$ cat config.mk
export PLATFORM = ihp-sg13g2
export DESIGN_NAME = fetch_stage
export DESIGN_NICKNAME = d
export VERILOG_FILES = /design/src/rtl/cpu_pkg.sv /design/src/rtl/fetch_fifo.sv /design/src/rtl/fetch_fifo_chk.sv /design/src/rtl/fetch_stage.sv
export SDC_FILE = /design/constraint.sdc
export NUM_CORES = 1
export LEC_CHECK = 0
export BUFFER_PORTS_ARGS = -buffer_cell sg13g2_buf_2
export CAP_MARGIN = 15
export CORE_MARGIN = 22
export CORE_UTILIZATION = 54
export DETAILED_ROUTE_END_ITERATION = 8
export GPL_TIMING_DRIVEN = 0
export PLACE_DENSITY_LB_ADDON = 0.15
export REMOVE_ABC_BUFFERS = 1
export SLEW_MARGIN = 20
export SYNTH_ARGS = -nofsm -noshare
export SYNTH_HDL_FRONTEND = slang
export SYNTH_SLANG_ARGS = --single-unit
export TNS_END_PERCENT = 50
$ cat constraint.sdc
create_clock -name clk -period 2.1 [get_ports clk]
set_input_delay 0.42 -clock clk [delete_from_list [all_inputs] [get_ports clk]]
set_output_delay 0.42 -clock clk [all_outputs]
set_load 0.1 [all_outputs]
$ cat src/rtl/cpu_pkg.sv
// Shared CPU definitions: address/data widths, memory read latency, the
// default reset fetch address, the {pc, instr} entry carried from the memory
// return path to decode, and the sequential-pc helper.
package cpu_pkg;
  localparam int ADDR_W     = 16;
  localparam int DATA_W     = 16;
  localparam int MEM_RD_LAT = 2;
  localparam logic [ADDR_W-1:0] RESET_PC_DEFAULT = 16'h0000;

  typedef struct packed {
    logic [ADDR_W-1:0] pc;
    logic [DATA_W-1:0] instr;
  } fetch_entry_t;

  // Next sequential word address; wraps 0xFFFF -> 0x0000 by width.
  function automatic logic [ADDR_W-1:0] pc_inc(input logic [ADDR_W-1:0] pc);
    return pc + 16'h0001;
  endfunction
endpackage

$ cat src/rtl/fetch_fifo.sv
// Small output FIFO of {pc, instr} entries. Entry 0 is the head and is a
// register that drives decode directly; on a pop the remaining entries shift
// down. The head keeps its old contents when the FIFO drains empty.
// Ports: clk, rst_n (async active-low), push/push_data (write), pop (read),
// flush (discard everything), out_valid/head (head entry), count (occupancy).
module fetch_fifo
  import cpu_pkg::*;
#(
  parameter int DEPTH = 3
) (
  input  logic                       clk,
  input  logic                       rst_n,
  input  logic                       push,
  input  fetch_entry_t               push_data,
  input  logic                       pop,
  input  logic                       flush,
  output logic                       out_valid,
  output fetch_entry_t               head,
  output logic [$clog2(DEPTH+1)-1:0] count
);
  localparam int CNT_W = $clog2(DEPTH+1);

  fetch_entry_t     entry_r [DEPTH];
  fetch_entry_t     entry_s [DEPTH];
  logic [CNT_W-1:0] count_r;
  logic [CNT_W-1:0] count_s;
  logic [CNT_W-1:0] wr_idx_s;
  logic             valid_r;
  logic             pop_ok_s;
  logic             push_ok_s;
  logic             full_s;

  assign head      = entry_r[0];
  assign count     = count_r;
  assign out_valid = valid_r;
  assign full_s    = (count_r == CNT_W'(DEPTH));

  // Next-state of the entry array and occupancy for push/pop/flush.
  always_comb begin
    entry_s   = entry_r;
    count_s   = count_r;
    pop_ok_s  = pop && (count_r != '0);
    // After a pop the shifted array has one fewer entry, so the write slot moves down.
    wr_idx_s  = count_r - CNT_W'(pop_ok_s);
    push_ok_s = push && (wr_idx_s < CNT_W'(DEPTH));
    if (flush) begin
      count_s = '0;
    end else begin
      for (int i = 0; i < DEPTH; i++) begin
        if (push_ok_s && (wr_idx_s == CNT_W'(i))) begin
          entry_s[i] = push_data;
        end else if (pop_ok_s && (i < DEPTH-1) && (CNT_W'(i+1) < count_r)) begin
          // Only occupied slots shift, so a lone head that is popped keeps its value.
          entry_s[i] = entry_r[(i+1) % DEPTH];
        end else begin
          entry_s[i] = entry_r[i];
        end
      end
      count_s = count_r - CNT_W'(pop_ok_s) + CNT_W'(push_ok_s);
    end
  end

  // Entry, occupancy and registered valid state.
  always_ff @(posedge clk or negedge rst_n) begin
    if (!rst_n) begin
      for (int i = 0; i < DEPTH; i++) begin
        entry_r[i] <= '0;
      end
      count_r <= '0;
      valid_r <= 1'b0;
    end else begin
      entry_r <= entry_s;
      count_r <= count_s;
      valid_r <= (count_s != '0);
    end
  end

  fetch_fifo_chk u_chk (
    .clk   (clk),
    .rst_n (rst_n),
    .push  (push),
    .full  (full_s)
  );
endmodule

$ cat src/rtl/fetch_fifo_chk.sv
// Checker for fetch_fifo: a push must never arrive while the FIFO is full.
// Ports: clk, rst_n, push (write strobe), full (FIFO holds DEPTH entries).
module fetch_fifo_chk (
  input logic clk,
  input logic rst_n,
  input logic push,
  input logic full
);
  a_no_push_when_full: assert property (@(posedge clk) disable iff (!rst_n) !(push && full));
endmodule

$ cat src/rtl/fetch_stage.sv
// Instruction-fetch front end. Issues one read per cycle on memory port 0
// while credit allows, tracks the two in-flight reads (s1, s2) so returning
// data can be tagged with its pc, buffers returns in fetch_fifo and hands
// {pc, instr} to decode with valid/ready. A redirect flushes everything in
// flight and issues the target in the same cycle.
// Ports: clk, rst_n; mem_raddr/mem_req (read port), mem_rdata (2-cycle data);
// redirect_valid/redirect_pc; out_valid/out_ready/out_instr/out_pc (decode).
module fetch_stage
  import cpu_pkg::*;
#(
  parameter logic [ADDR_W-1:0] RESET_PC = RESET_PC_DEFAULT,
  parameter int                DEPTH    = MEM_RD_LAT + 1
) (
  input  logic              clk,
  input  logic              rst_n,
  output logic [ADDR_W-1:0] mem_raddr,
  input  logic [DATA_W-1:0] mem_rdata,
  output logic              mem_req,
  input  logic              redirect_valid,
  input  logic [ADDR_W-1:0] redirect_pc,
  output logic              out_valid,
  input  logic              out_ready,
  output logic [DATA_W-1:0] out_instr,
  output logic [ADDR_W-1:0] out_pc
);
  localparam int CNT_W = $clog2(DEPTH+1);
  localparam int OCC_W = CNT_W + 2;

  logic [ADDR_W-1:0] pc_r;
  logic              s1_valid_r;
  logic [ADDR_W-1:0] s1_pc_r;
  logic              s2_valid_r;
  logic [ADDR_W-1:0] s2_pc_r;

  logic [CNT_W-1:0]  fifo_count_s;
  logic              fifo_valid_s;
  fetch_entry_t      head_s;
  fetch_entry_t      push_entry_s;
  logic              pop_s;
  logic              push_s;
  logic              issue_s;
  logic [OCC_W-1:0]  occ_s;

  assign pop_s        = fifo_valid_s & out_ready;
  // A return landing in the redirect cycle belongs to the cancelled stream.
  assign push_s       = s2_valid_r & ~redirect_valid;
  assign push_entry_s = '{pc: s2_pc_r, instr: mem_rdata};

  // Credit: everything buffered or in flight, minus what decode takes now.
  assign occ_s = OCC_W'(fifo_count_s) + OCC_W'(s1_valid_r) + OCC_W'(s2_valid_r) - OCC_W'(pop_s);

  // Issue decision and read address; nothing issues while reset is held.
  always_comb begin
    if (redirect_valid) begin
      mem_raddr = redirect_pc;
    end else begin
      mem_raddr = pc_r;
    end
    issue_s = rst_n & (redirect_valid | (occ_s < OCC_W'(DEPTH)));
    mem_req = issue_s;
  end

  // Fetch pc and the two-stage in-flight read tracker.
  always_ff @(posedge clk or negedge rst_n) begin
    if (!rst_n) begin
      pc_r       <= RESET_PC;
      s1_valid_r <= 1'b0;
      s1_pc_r    <= '0;
      s2_valid_r <= 1'b0;
      s2_pc_r    <= '0;
    end else begin
      if (issue_s) begin
        pc_r <= pc_inc(mem_raddr);
      end else begin
        pc_r <= pc_r;
      end
      // On redirect issue_s is forced high and mem_raddr is the target.
      s1_valid_r <= issue_s;
      s1_pc_r    <= mem_raddr;
      s2_valid_r <= s1_valid_r & ~redirect_valid;
      s2_pc_r    <= s1_pc_r;
    end
  end

  fetch_fifo #(.DEPTH(DEPTH)) u_fifo (
    .clk       (clk),
    .rst_n     (rst_n),
    .push      (push_s),
    .push_data (push_entry_s),
    .pop       (pop_s),
    .flush     (redirect_valid),
    .out_valid (fifo_valid_s),
    .head      (head_s),
    .count     (fifo_count_s)
  );

  assign out_valid = fifo_valid_s;
  assign out_pc    = head_s.pc;
  assign out_instr = head_s.instr;
endmodule

==> run_results.csv, run 1 <==
group,metric,value,unit
outcome,outcome,"finished with violations",
outcome,failed_checks,"fanout limit",
grt,grtUsageTotal,0.07652,
timing,finalSetupViolations,0,
die,die_width,194.9,um
die,core_area,22220,um2
yosys,ff_latch_count_synth,149,
timing,layout_min_cycle_time,1961,ps
yosys,syn_avg_cell_area,21.08,um2
layout,syn_to_final_growth,18.23,%
pwr,worst_ir_drop_vdd,11.92,mV
clock_tree,path_clk_slew,30,ps
die,io_pins,86,
hold_path,holdCritPathClass,"reg -> reg",
clock_tree,tritoncts,"built",
place,dp_worst_slack,-404.2,ps
detailed_routing,dr.first_iter.drc_count,229,
timing,final-hold-violation-count,0,
timing,max_slew.worst_pin.slew,357.9,ps
timing,fin_tns_setup,0,ps
timing,final.hold.worst_slack,188.5,ps
timing,finalWorstSetupSlack,139.4,ps
grt,grt_antenna_before_repair,0,
detailed_routing,drt-pass1-iter-count,4,
clock_tree,cts_htree_levels,5,
grt,gr-total-overflow,0,
layout,fin_area,14530,um2
place,place_congestion,0.5372,
timing,slew-limit-headroom,0.8573,
detailed_routing,wl,21.32,mm
die,die_area,37970,um2
yosys,synth_cell_types,29,
timing,drv_fanout,1,
grt,grt_pass1_vias,5074,
clock_tree,cts.sink_count,149,
die,floorplan.rows,39,
grt,largest_net_degree_at_the_start_of_global_routing,17,
clock_tree,ctsHoldBuffers,0,
clock_tree,cts_buffer_depth,3,
layout,final_nets,757,
worst_setup_path,cp_data_arrival_time,1540,ps
detailed_routing,routedWlPerCell,29.21,um
worst_setup_path,path_max_fanout,6,
worst_setup_path,worstSetupEndpointType,"primary output",
timing,fin_crit_sh,0.9336,
worst_setup_path,crit_type,"reg -> out",
yosys,synth_area,12290,um2
clock_tree,cts.root.buffer_cell,"buf_8",
grt,grt_pass1_wl,33.65,mm
detailed_routing,antenna_violating_nets_post_route,0,
timing,clock_skew,7.340,ps
detailed_routing,post_drt_via_cell_ratio,6.208,
place,port_buffers,85,
timing,final_max_slew_viol_count,0,
layout,layout.cells.most_common_list,"dfrbpq_1, mux2_1, buf_2",
layout,drive_above_1_share,0.1986,
worst_setup_path,setup.worst_path.start_class,"flop",
place,placed_cell_area,12930,um2
detailed_routing,detail_route.drc_violations,0,
layout,fillers,1046,
layout,num_antenna_cells,0,
yosys,yosysSeqAreaShare,0.5939,
die,tapcell.inserted,0,
pwr,p_leak,589.0,nW
layout,layout.cells.most_common,"dfrbpq_1",
timing,fmax,510.1,MHz
die,die-height,194.9,um
yosys,syn-instance-count,583,
worst_setup_path,required,1680,ps
yosys,yosys_warnings,1,
pwr,power_density,654.9,nW/um2
clock_tree,cts-buffers-inserted,49,
detailed_routing,via_count_of_the_routed_design,4532,
place,detailed_place_hpwl,15.35,mm
clock_tree,worstSkewPairLatency,370,ps
flow_run,max_cap_violations,0,
die,start_util,0.5532,
cell usage after synthesis, drive strengths merged:
master / count / area share
o21ai: 21 / 0.016
a21o: 4 / 0.0041
nand3: 6 / 0.0044
nand2b: 2 / 0.0015
or2: 2 / 0.0015
mux2: 113 / 0.17
a22oi: 1 / 0.00088
buf: 73 / 0.055
dfrbpq: 149 / 0.59
nand4: 3 / 0.0027
xnor2: 7 / 0.0083
nor2: 36 / 0.021
and2: 40 / 0.030
nand2: 25 / 0.015
and4: 2 / 0.0024
xor2: 5 / 0.0059
a221oi: 1 / 0.0012
or4: 1 / 0.0012
and3: 4 / 0.0041
a21oi: 76 / 0.056
nor3: 3 / 0.0022
nor2b: 5 / 0.0037
or3: 1 / 0.0010
inv: 3 / 0.0013
power by group:
| group | total [mW] | internal [mW] | switching (mW) |
|---|---|---|---|
| Combinational | 1.61 | 0.431 | 1.18 |
| Sequential | 4.66 | 4.50 | 0.163 |
| Clock | 3.25 | 2.27 | 0.976 |
| Total | 9.52 | 7.20 | 2.31 |
metrics by stage:
step | total power, mW | cells | utilization
4_1_cts | 9.573 | 730 | 0.6529
3_5_place_dp | 6.306 | 670 | 0.5818
2_1_floorplan | 5.890 | 510 | -
5_1_grt | 9.828 | 730 | 0.6540
6_report | 9.517 | 730 | 0.6540
3_3_place_gp | 6.274 | 595 | 0.5573
final timing paths:
kind | startpoint | endpoint | slack, ps | cells after the start
worst min-delay path | s1_pc_r[1] | s2_pc_r[1] | 190 | 0
worst max register to register | u_fifo.out_valid | u_fifo.head[28] | 170 | 11
worst min register to register | s1_pc_r[1] | s2_pc_r[1] | 190 | 0
worst max-delay path | u_fifo.out_valid | mem_req | 140 | 7
max in group asynchronous | rst_n | u_fifo.entry_r[21] | 1010 | 5
min in group asynchronous | rst_n | u_fifo.head[21] | 520 | 3
repair_timing:
item	CTS	global route
pin swaps	0	0
setup endpoints to repair	6	10
setup buffers	1	0
resized for setup	5	6
critical path, stage by stage, from the launching register on:
cell and delay (ps):
dfrbpq_1 200, nand2_1 170, or4_1 230, and3_1 110, o21ai_1 150, buf_2 130
inv_1 70, buf_8 120
cells by family after synthesis:
logic type / Yosys count / share of synthesized area
flip-flops: 149 / 0.5939
multiplexers: 113 / 0.1671
AO/OA/AOI/OAI: 103 / 0.07779
AND/OR/NAND/NOR: 130 / 0.09049
XOR/XNOR: 12 / 0.01417
buffers and inverters: 76 / 0.05654
state kept, by name, indices dropped and copies added (netlist names):
name	count
u_fifo.count	2
s1_pc_r	16
u_fifo.entry_r	64
s2_valid_r	1
s1_valid_r	1
s2_pc_r	16
pc_r	16
u_fifo.out_valid	1
u_fifo.head	32
per-layer routing:
metal / up-vias / GRT usage / wire length, um
Metal5: - / 0 / 0
Metal2: 2100 / 0.1796 / 10780
Metal4: 0 / 0 / 361
Metal1: 2382 / - / -
Metal3: 50 / 0.1315 / 10180
final cells by class:
class                   instances  area, um2  area share
repair buffers                160       1346     0.09265
inverters                       3      16.33    0.001124
flip-flops and latches        149       7299      0.5023
multi-input cells             358       4306      0.2963
clock buffers                  49       1504      0.1035
clock inverters                11      59.88    0.004120
Power figures use the tool's default switching activity.
==> run 2, diff against run 1 <==
- CELL_PAD_IN_SITES_DETAIL_PLACEMENT: not set -> 0
- CELL_PAD_IN_SITES_GLOBAL_PLACEMENT: not set -> 1
- CORE_UTILIZATION: 54 -> 52
- SLEW_MARGIN: 20 -> 0
==> run_results.csv, run 2 (synthesized netlist as in run 1, its figures left out) <==
group,metric,value,unit
place,detailed_place_hpwl,15.95,mm
pwr,clk_network_pwr_share,0.342,
pwr,p_switching,2.354,mW
flow_run,max_cap_violations,0,
place,port_buffers,85,
detailed_routing,post_drt_via_cell_ratio,6.374,
clock_tree,cts.root.buffer_cell,"buf_8",
timing,final-hold-violation-count,0,
timing,fmax,502.1,MHz
die,core_area,23220,um2
layout,layout.cells.most_common,"dfrbpq_1",
layout,syn_to_final_growth,18.44,%
pwr,power.share.sequential,0.488,
layout,layout.cells.most_common_list,"dfrbpq_1, mux2_1, buf_2",
layout,final_nets,757,
detailed_routing,detail_route.drc_violations,0,
layout,num_antenna_cells,0,
layout,max_reg_flops,64,
worst_setup_path,required,1680,ps
layout,drive_above_1_share,0.2082,
clock_tree,cts.sink_count,149,
clock_tree,ctsHoldBuffers,0,
timing,layout_min_cycle_time,1992,ps
timing,finalSetupViolations,0,
pwr,internal_power,7.205,mW
worst_setup_path,worstSetupEndpointType,"primary output",
die,die-height,197.7,um
grt,grt_pass1_vias,5095,
layout,largest_register,"u_fifo.entry_r",
die,die_width,197.7,um
clock_tree,path_clk_slew,20,ps
die,floorplan.rows,40,
detailed_routing,drt-pass1-iter-count,4,
detailed_routing,via_count_of_the_routed_design,4653,
timing,final.hold.worst_slack,190.9,ps
worst_setup_path,cp_data_arrival_time,1570,ps
timing,slew-limit-headroom,0.8441,
grt,largest_net_degree_at_the_start_of_global_routing,17,
layout,fillers,1103,
layout,utilization,0.6268,
timing,clock_skew,5.330,ps
clock_tree,cts_buffer_depth,3,
timing,max_slew.worst_pin.slew,390.9,ps
detailed_routing,routedWlPerCell,31.10,um
grt,gr-total-overflow,0,
die,start_util,0.5292,
die,io_pins,86,
timing,final_max_slew_viol_count,0,
detailed_routing,wl,22.71,mm
clock_tree,tritoncts,"built",
detailed_routing,dr.first_iter.drc_count,202,
outcome,outcome,"finished with violations",
worst_setup_path,crit_type,"in -> out",
grt,grt_antenna_before_repair,0,
pwr,worst_ir_drop_vdd,8.177,mV
place,place_congestion,0.5211,
pwr,power_density,656.7,nW/um2
clock_tree,cts-buffers-inserted,49,
detailed_routing,antenna_violating_nets_post_route,0,
grt,grt_pass1_wl,35.33,mm
clock_tree,cts_htree_levels,5,
pwr,p_leak,654.0,nW
hold_path,holdCritPathClass,"reg -> reg",
outcome,failed_checks,"fanout limit",
die,die_area,39100,um2
timing,fin_crit_sh,0.9484,
timing,drv_fanout,1,
grt,grtUsageTotal,0.07901,
worst_setup_path,setup.worst_path.start_class,"input pin",
clock_tree,worstSkewPairLatency,370,ps
die,tapcell.inserted,0,
worst_setup_path,path_max_fanout,8,
timing,fin_tns_setup,0,ps
pwr,switching_share,0.2463,
pwr,combPwrFrac,0.169,
run 2: cell types whose count changed in the layout (fill, tap and decap cells not counted):
cell | before | now
buf_1 | 69 | 62
buf_2 | 89 | 95
a21oi_1 | 75 | 76
a21oi_2 | 1 | 0
buf_8 | 34 | 35
nand2_1 | 24 | 23
nand2_2 | 1 | 2
run 2: path summary, 6_finish.rpt:
kind	start	endpoint	slack, ps	cells after the start
worst max-delay path	rst_n	mem_req	110	11
worst min-delay path	s1_pc_r[13]	s2_pc_r[13]	190	0
worst max register to register	u_fifo.count[1]	u_fifo.entry_r[49]	250	10
worst min register to register	s1_pc_r[13]	s2_pc_r[13]	190	0
max in group asynchronous	rst_n	u_fifo.entry_r[35]	850	6
min in group asynchronous	rst_n	u_fifo.entry_r[63]	450	3
run 2: per-layer routing:
| metal | track usage | routed length (um) | part of all wire | up-vias |
|---|---|---|---|---|
| Metal1 | - | - | - | 2385 |
| Metal2 | 0.1947 | 12230 | 0.54 | 2230 |
| Metal3 | 0.1287 | 10350 | 0.46 | 35 |
| Metal4 | 0 | 114 | 0.0050 | 3 |
| Metal5 | 0 | 4 | 0.00018 | - |
run 2: power by group through the flow:
stage,sequential (mW),clock (mW),combinational [mW]
2_1_floorplan,5.33,0,0.565
3_3_place_gp,4.70,0,1.58
6_report,4.67,3.27,1.62
3_5_place_dp,4.69,0,1.62
4_1_cts,4.67,3.29,1.63
5_1_grt,4.71,3.43,1.72
run 2: cell type report:
class	count	area (um2)	area share
Clock buffer	49	1504	0.1033
Clock inverter	11	59.88	0.004113
Inverter	3	16.33	0.001122
Multi-Input combinational cell	358	4304	0.2957
Sequential cell	149	7299	0.5014
Timing Repair Buffer	160	1374	0.09435
run 2: critical path, stage by stage:
cell	delay, ps
buf_2	50
buf_2	120
buf_8	110
buf_2	150
buf_4	160
inv_1	50
a21oi_1	70
o21ai_1	100
buf_2	120
inv_1	90
buf_8	130
run 2: stage by stage:
stage          power [mW]  worst slack [ps]  cells  cell area [um2]
2_1_floorplan       5.890            -706.1    510            11610
3_3_place_gp        6.282             -1998    595            12380
3_5_place_dp        6.314            -519.2    667            12910
4_1_cts             9.597             14.27    728            14520
5_1_grt             9.857            -11.44    730            14560
6_report            9.560             108.3    730            14560
run 2: repair_timing:
| action | 4_1_cts | 5_1_grt |
|---|---|---|
| setup buffers | 1 | 2 |
| pin swaps | 1 | 1 |
| setup endpoints to repair | 10 | 27 |
| gates resized for setup | 13 | 7 |
==> run 3, diff against run 2 <==
- CORE_UTILIZATION: 52 -> 53
- SYNTH_HIERARCHICAL: not set -> 1
- clock period: 2.1 -> 2.5 ns (I/O delays scaled with it)
==> run_results.csv, run 3 <==
group,metric,value,unit
worst_setup_path,required,2000,ps
yosys,ff_latch_count_synth,149,
pwr,post-layout-total-power,6.781,mW
place,port_buffers,85,
pwr,power_density,462.7,nW/um2
layout,max_reg_flops,64,
layout,layout.cells.most_common_list,"mux2_1, dfrbpq_1, buf_2",
clock_tree,cts.root.buffer_cell,"buf_8",
timing,unrepaired_setup_endpoints_after_global_routing,"no",
yosys,yosysSeqAreaShare,0.5818,
timing,finalSetupViolations,0,
clock_tree,tritoncts,"built",
die,die_area,39150,um2
yosys,synth_cell_types,31,
timing,clock_skew,6.913,ps
timing,fmax,429.4,MHz
worst_setup_path,rr_endpoint,"u_fifo/head[0]",
layout,final_nets,705,
die,die_width,197.9,um
yosys,synth_top_area_frac,0.5818,
detailed_routing,route.metal3.wl,10.37,mm
layout,drive_above_1_share,0.2124,
detailed_routing,topRoutingLayerUsed,"Metal4",
yosys,synth.top_cells.by_count,"mux2_1, dfrbpq_1, buf_1, o21ai_1, nand2_1",
layout,num_antenna_cells,0,
yosys,synth_top_cell_by_area,"dfrbpq_1",
detailed_routing,post_drt_via_cell_ratio,6.285,
yosys,yosys_warnings,4,
die,floorplan.rows,40,
worst_setup_path,worstSetupEndpointType,"primary output",
flow_run,max_cap_violations,0,
clock_tree,cts.sink_count,149,
detailed_routing,wl,21.24,mm
die,tapcell.inserted,0,
detailed_routing,drt-metal2-wl,10.72,mm
yosys,synth.area.top_cells,"dfrbpq_1, mux2_1, buf_1",
clock_tree,path_clk_slew,20,ps
timing,fin_crit_sh,0.9315,
hold_path,endpoint_of_the_worst_hold_path,"s2_pc_r[7]",
detailed_routing,routedWlPerCell,31.33,um
worst_setup_path,cp_data_arrival_time,1830,ps
die,die-height,197.9,um
hold_path,holdCritPathClass,"reg -> reg",
worst_setup_path,path_max_fanout,8,
pwr,worst_ir_drop_vdd,4.195,mV
layout,largest_register,"u_fifo/entry_r",
clock_tree,ctsHoldBuffers,0,
timing,final-hold-violation-count,0,
worst_setup_path,ff2ff_path_depth,9,
hold_path,hp-start,"s1_pc_r[7]",
worst_setup_path,setup.worst_path.start_class,"input pin",
detailed_routing,metal4RoutedLength,157,um
grt,largest_net_degree_at_the_start_of_global_routing,17,
timing,slew-limit-headroom,0.8433,
layout,final-instance-count-excl-fill,678,
detailed_routing,antenna_violating_nets_post_route,0,
yosys,synth_top_flop_cell,"dfrbpq_1",
timing,finalWorstSetupSlack,171.2,ps
clock_tree,cts-buffers-inserted,49,
hold_path,worst_hold_path.num_cells,0,
clock_tree,cts_buffer_depth,3,
detailed_routing,dr.first_iter.drc_count,215,
place,numPlacedInstances,618,
yosys,syn_avg_cell_area,23.76,um2
grt,grt_pass1_vias,4794,
die,core_area,23220,um2
grt,grt_pass1_wl,32.90,mm
worst_setup_path,crit_type,"in -> out",
timing,max_slew.worst_pin.slew,392.9,ps
place,place_congestion,0.5326,
layout,layout.cells.most_common,"mux2_1",
yosys,syn-instance-count,528,
timing,final_max_slew_viol_count,0,
detailed_routing,via_count_of_the_routed_design,4261,
die,io_pins,86,
worst_setup_path,rrSetupSlack,670,ps
layout,syn_to_final_growth,16.80,%
grt,grtUsageTotal,0.07403,
clock_tree,worstSkewPairLatency,370,ps
place,detailed_place_hpwl,15.25,mm
place,dp_worst_slack,-88.81,ps
clock_tree,cts_htree_levels,5,
yosys,synth.most_common_cell,"mux2_1",
timing,layout_min_cycle_time,2329,ps
die,start_util,0.5402,
grt,gr-total-overflow,0,
yosys,synth_area,12550,um2
detailed_routing,detail_route.drc_violations,0,
layout,fillers,1121,
outcome,outcome,"finished with violations",
worst_setup_path,regToRegStartpoint,"s2_valid_r",
detailed_routing,drt-pass1-iter-count,4,
timing,drv_fanout,1,
layout,utilization,0.6310,
pwr,p_leak,645.6,nW
grt,grt_antenna_before_repair,0,
outcome,failed_checks,"fanout limit",
[run 3: cell types whose count changed after synthesis, moves of 4 or more]
cell / before / now
a21oi_1: 76 / 4
mux2_1: 111 / 172
and2_1: 40 / 7
nor2_1: 36 / 9
buf_2: 22 / 8
buf_8: 4 / 11
o21ai_1: 21 / 28
nor2b_1: 5 / 11
inv_1: 3 / 8
nand2b_1: 2 / 7
buf_1: 41 / 37
[run 3: per-layer routing]
layer / vias up / GRT usage
Metal1: 2232 / -
Metal2: 2001 / 0.1743
Metal3: 28 / 0.1268
Metal4: 0 / 0
Metal5: - / 0
[run 3: worst max-delay path by stage]
| stage | from | to | slack [ps] | depth (start not counted) |
|---|---|---|---|---|
| global route | rst_n | mem_req | 40 | 9 |
| CTS | rst_n | mem_req | 2 | 9 |
| floorplan | u_fifo/out_valid | mem_req | -330 | 6 |
| finish | rst_n | mem_req | 170 | 9 |
| detailed placement | rst_n | mem_req | -90 | 9 |
| global placement | rst_n | mem_req | -1890 | 4 |
[run 3: layout make-up]
cell class	instances	area (um2)	share of cell area
clock buffers	49	1504	0.1026
flip-flops and latches	149	7299	0.4981
inverters	8	43.55	0.002971
repair buffers	152	1263	0.08617
multi-input cells	309	4485	0.3061
clock inverters	11	59.88	0.004086
[run 3: report_power, final]
group          total [mW]  internal, mW  switching [mW]
combinational       0.568         0.168           0.400
clock                2.74          1.91           0.828
sequential           3.48          3.42          0.0543
total                6.78          5.50            1.28
[run 3: critical path, stage by stage]
cell     delay [ps]
buf_2            50
buf_1           160
buf_1           180
buf_2           180
buf_2           160
o21ai_1         140
buf_2           180
inv_1            50
buf_2           210
[run 3: kinds of logic (layout without fill, tap and decap cells)]
logic type | Yosys count | in the layout | synth area share
buffers and inverters | 70 | 220 | 0.06074
XOR/XNOR | 15 | 15 | 0.01735
multiplexers | 174 | 174 | 0.2519
flip-flops | 149 | 149 | 0.5818
AND/OR/NAND/NOR | 80 | 80 | 0.05741
AO/OA/AOI/OAI | 40 | 40 | 0.03079
[run 3: repair_timing]
item,4_1_cts,5_1_grt
setup buffers,0,0
endpoints found under the setup margin,1,1
gates resized for setup,1,2
[run 3: metrics by stage]
| stage | area (um2) | hold slack, ps | setup TNS (ps) |
|---|---|---|---|
| 2_1_floorplan | 11830 | 183.6 | -450.4 |
| 3_3_place_gp | 12600 | 184.4 | -126970 |
| 3_5_place_dp | 13090 | 185.5 | -808.1 |
| 4_1_cts | 14650 | 181.9 | 0 |
| 5_1_grt | 14650 | 189.0 | 0 |
| 6_report | 14650 | 189.8 | 0 |
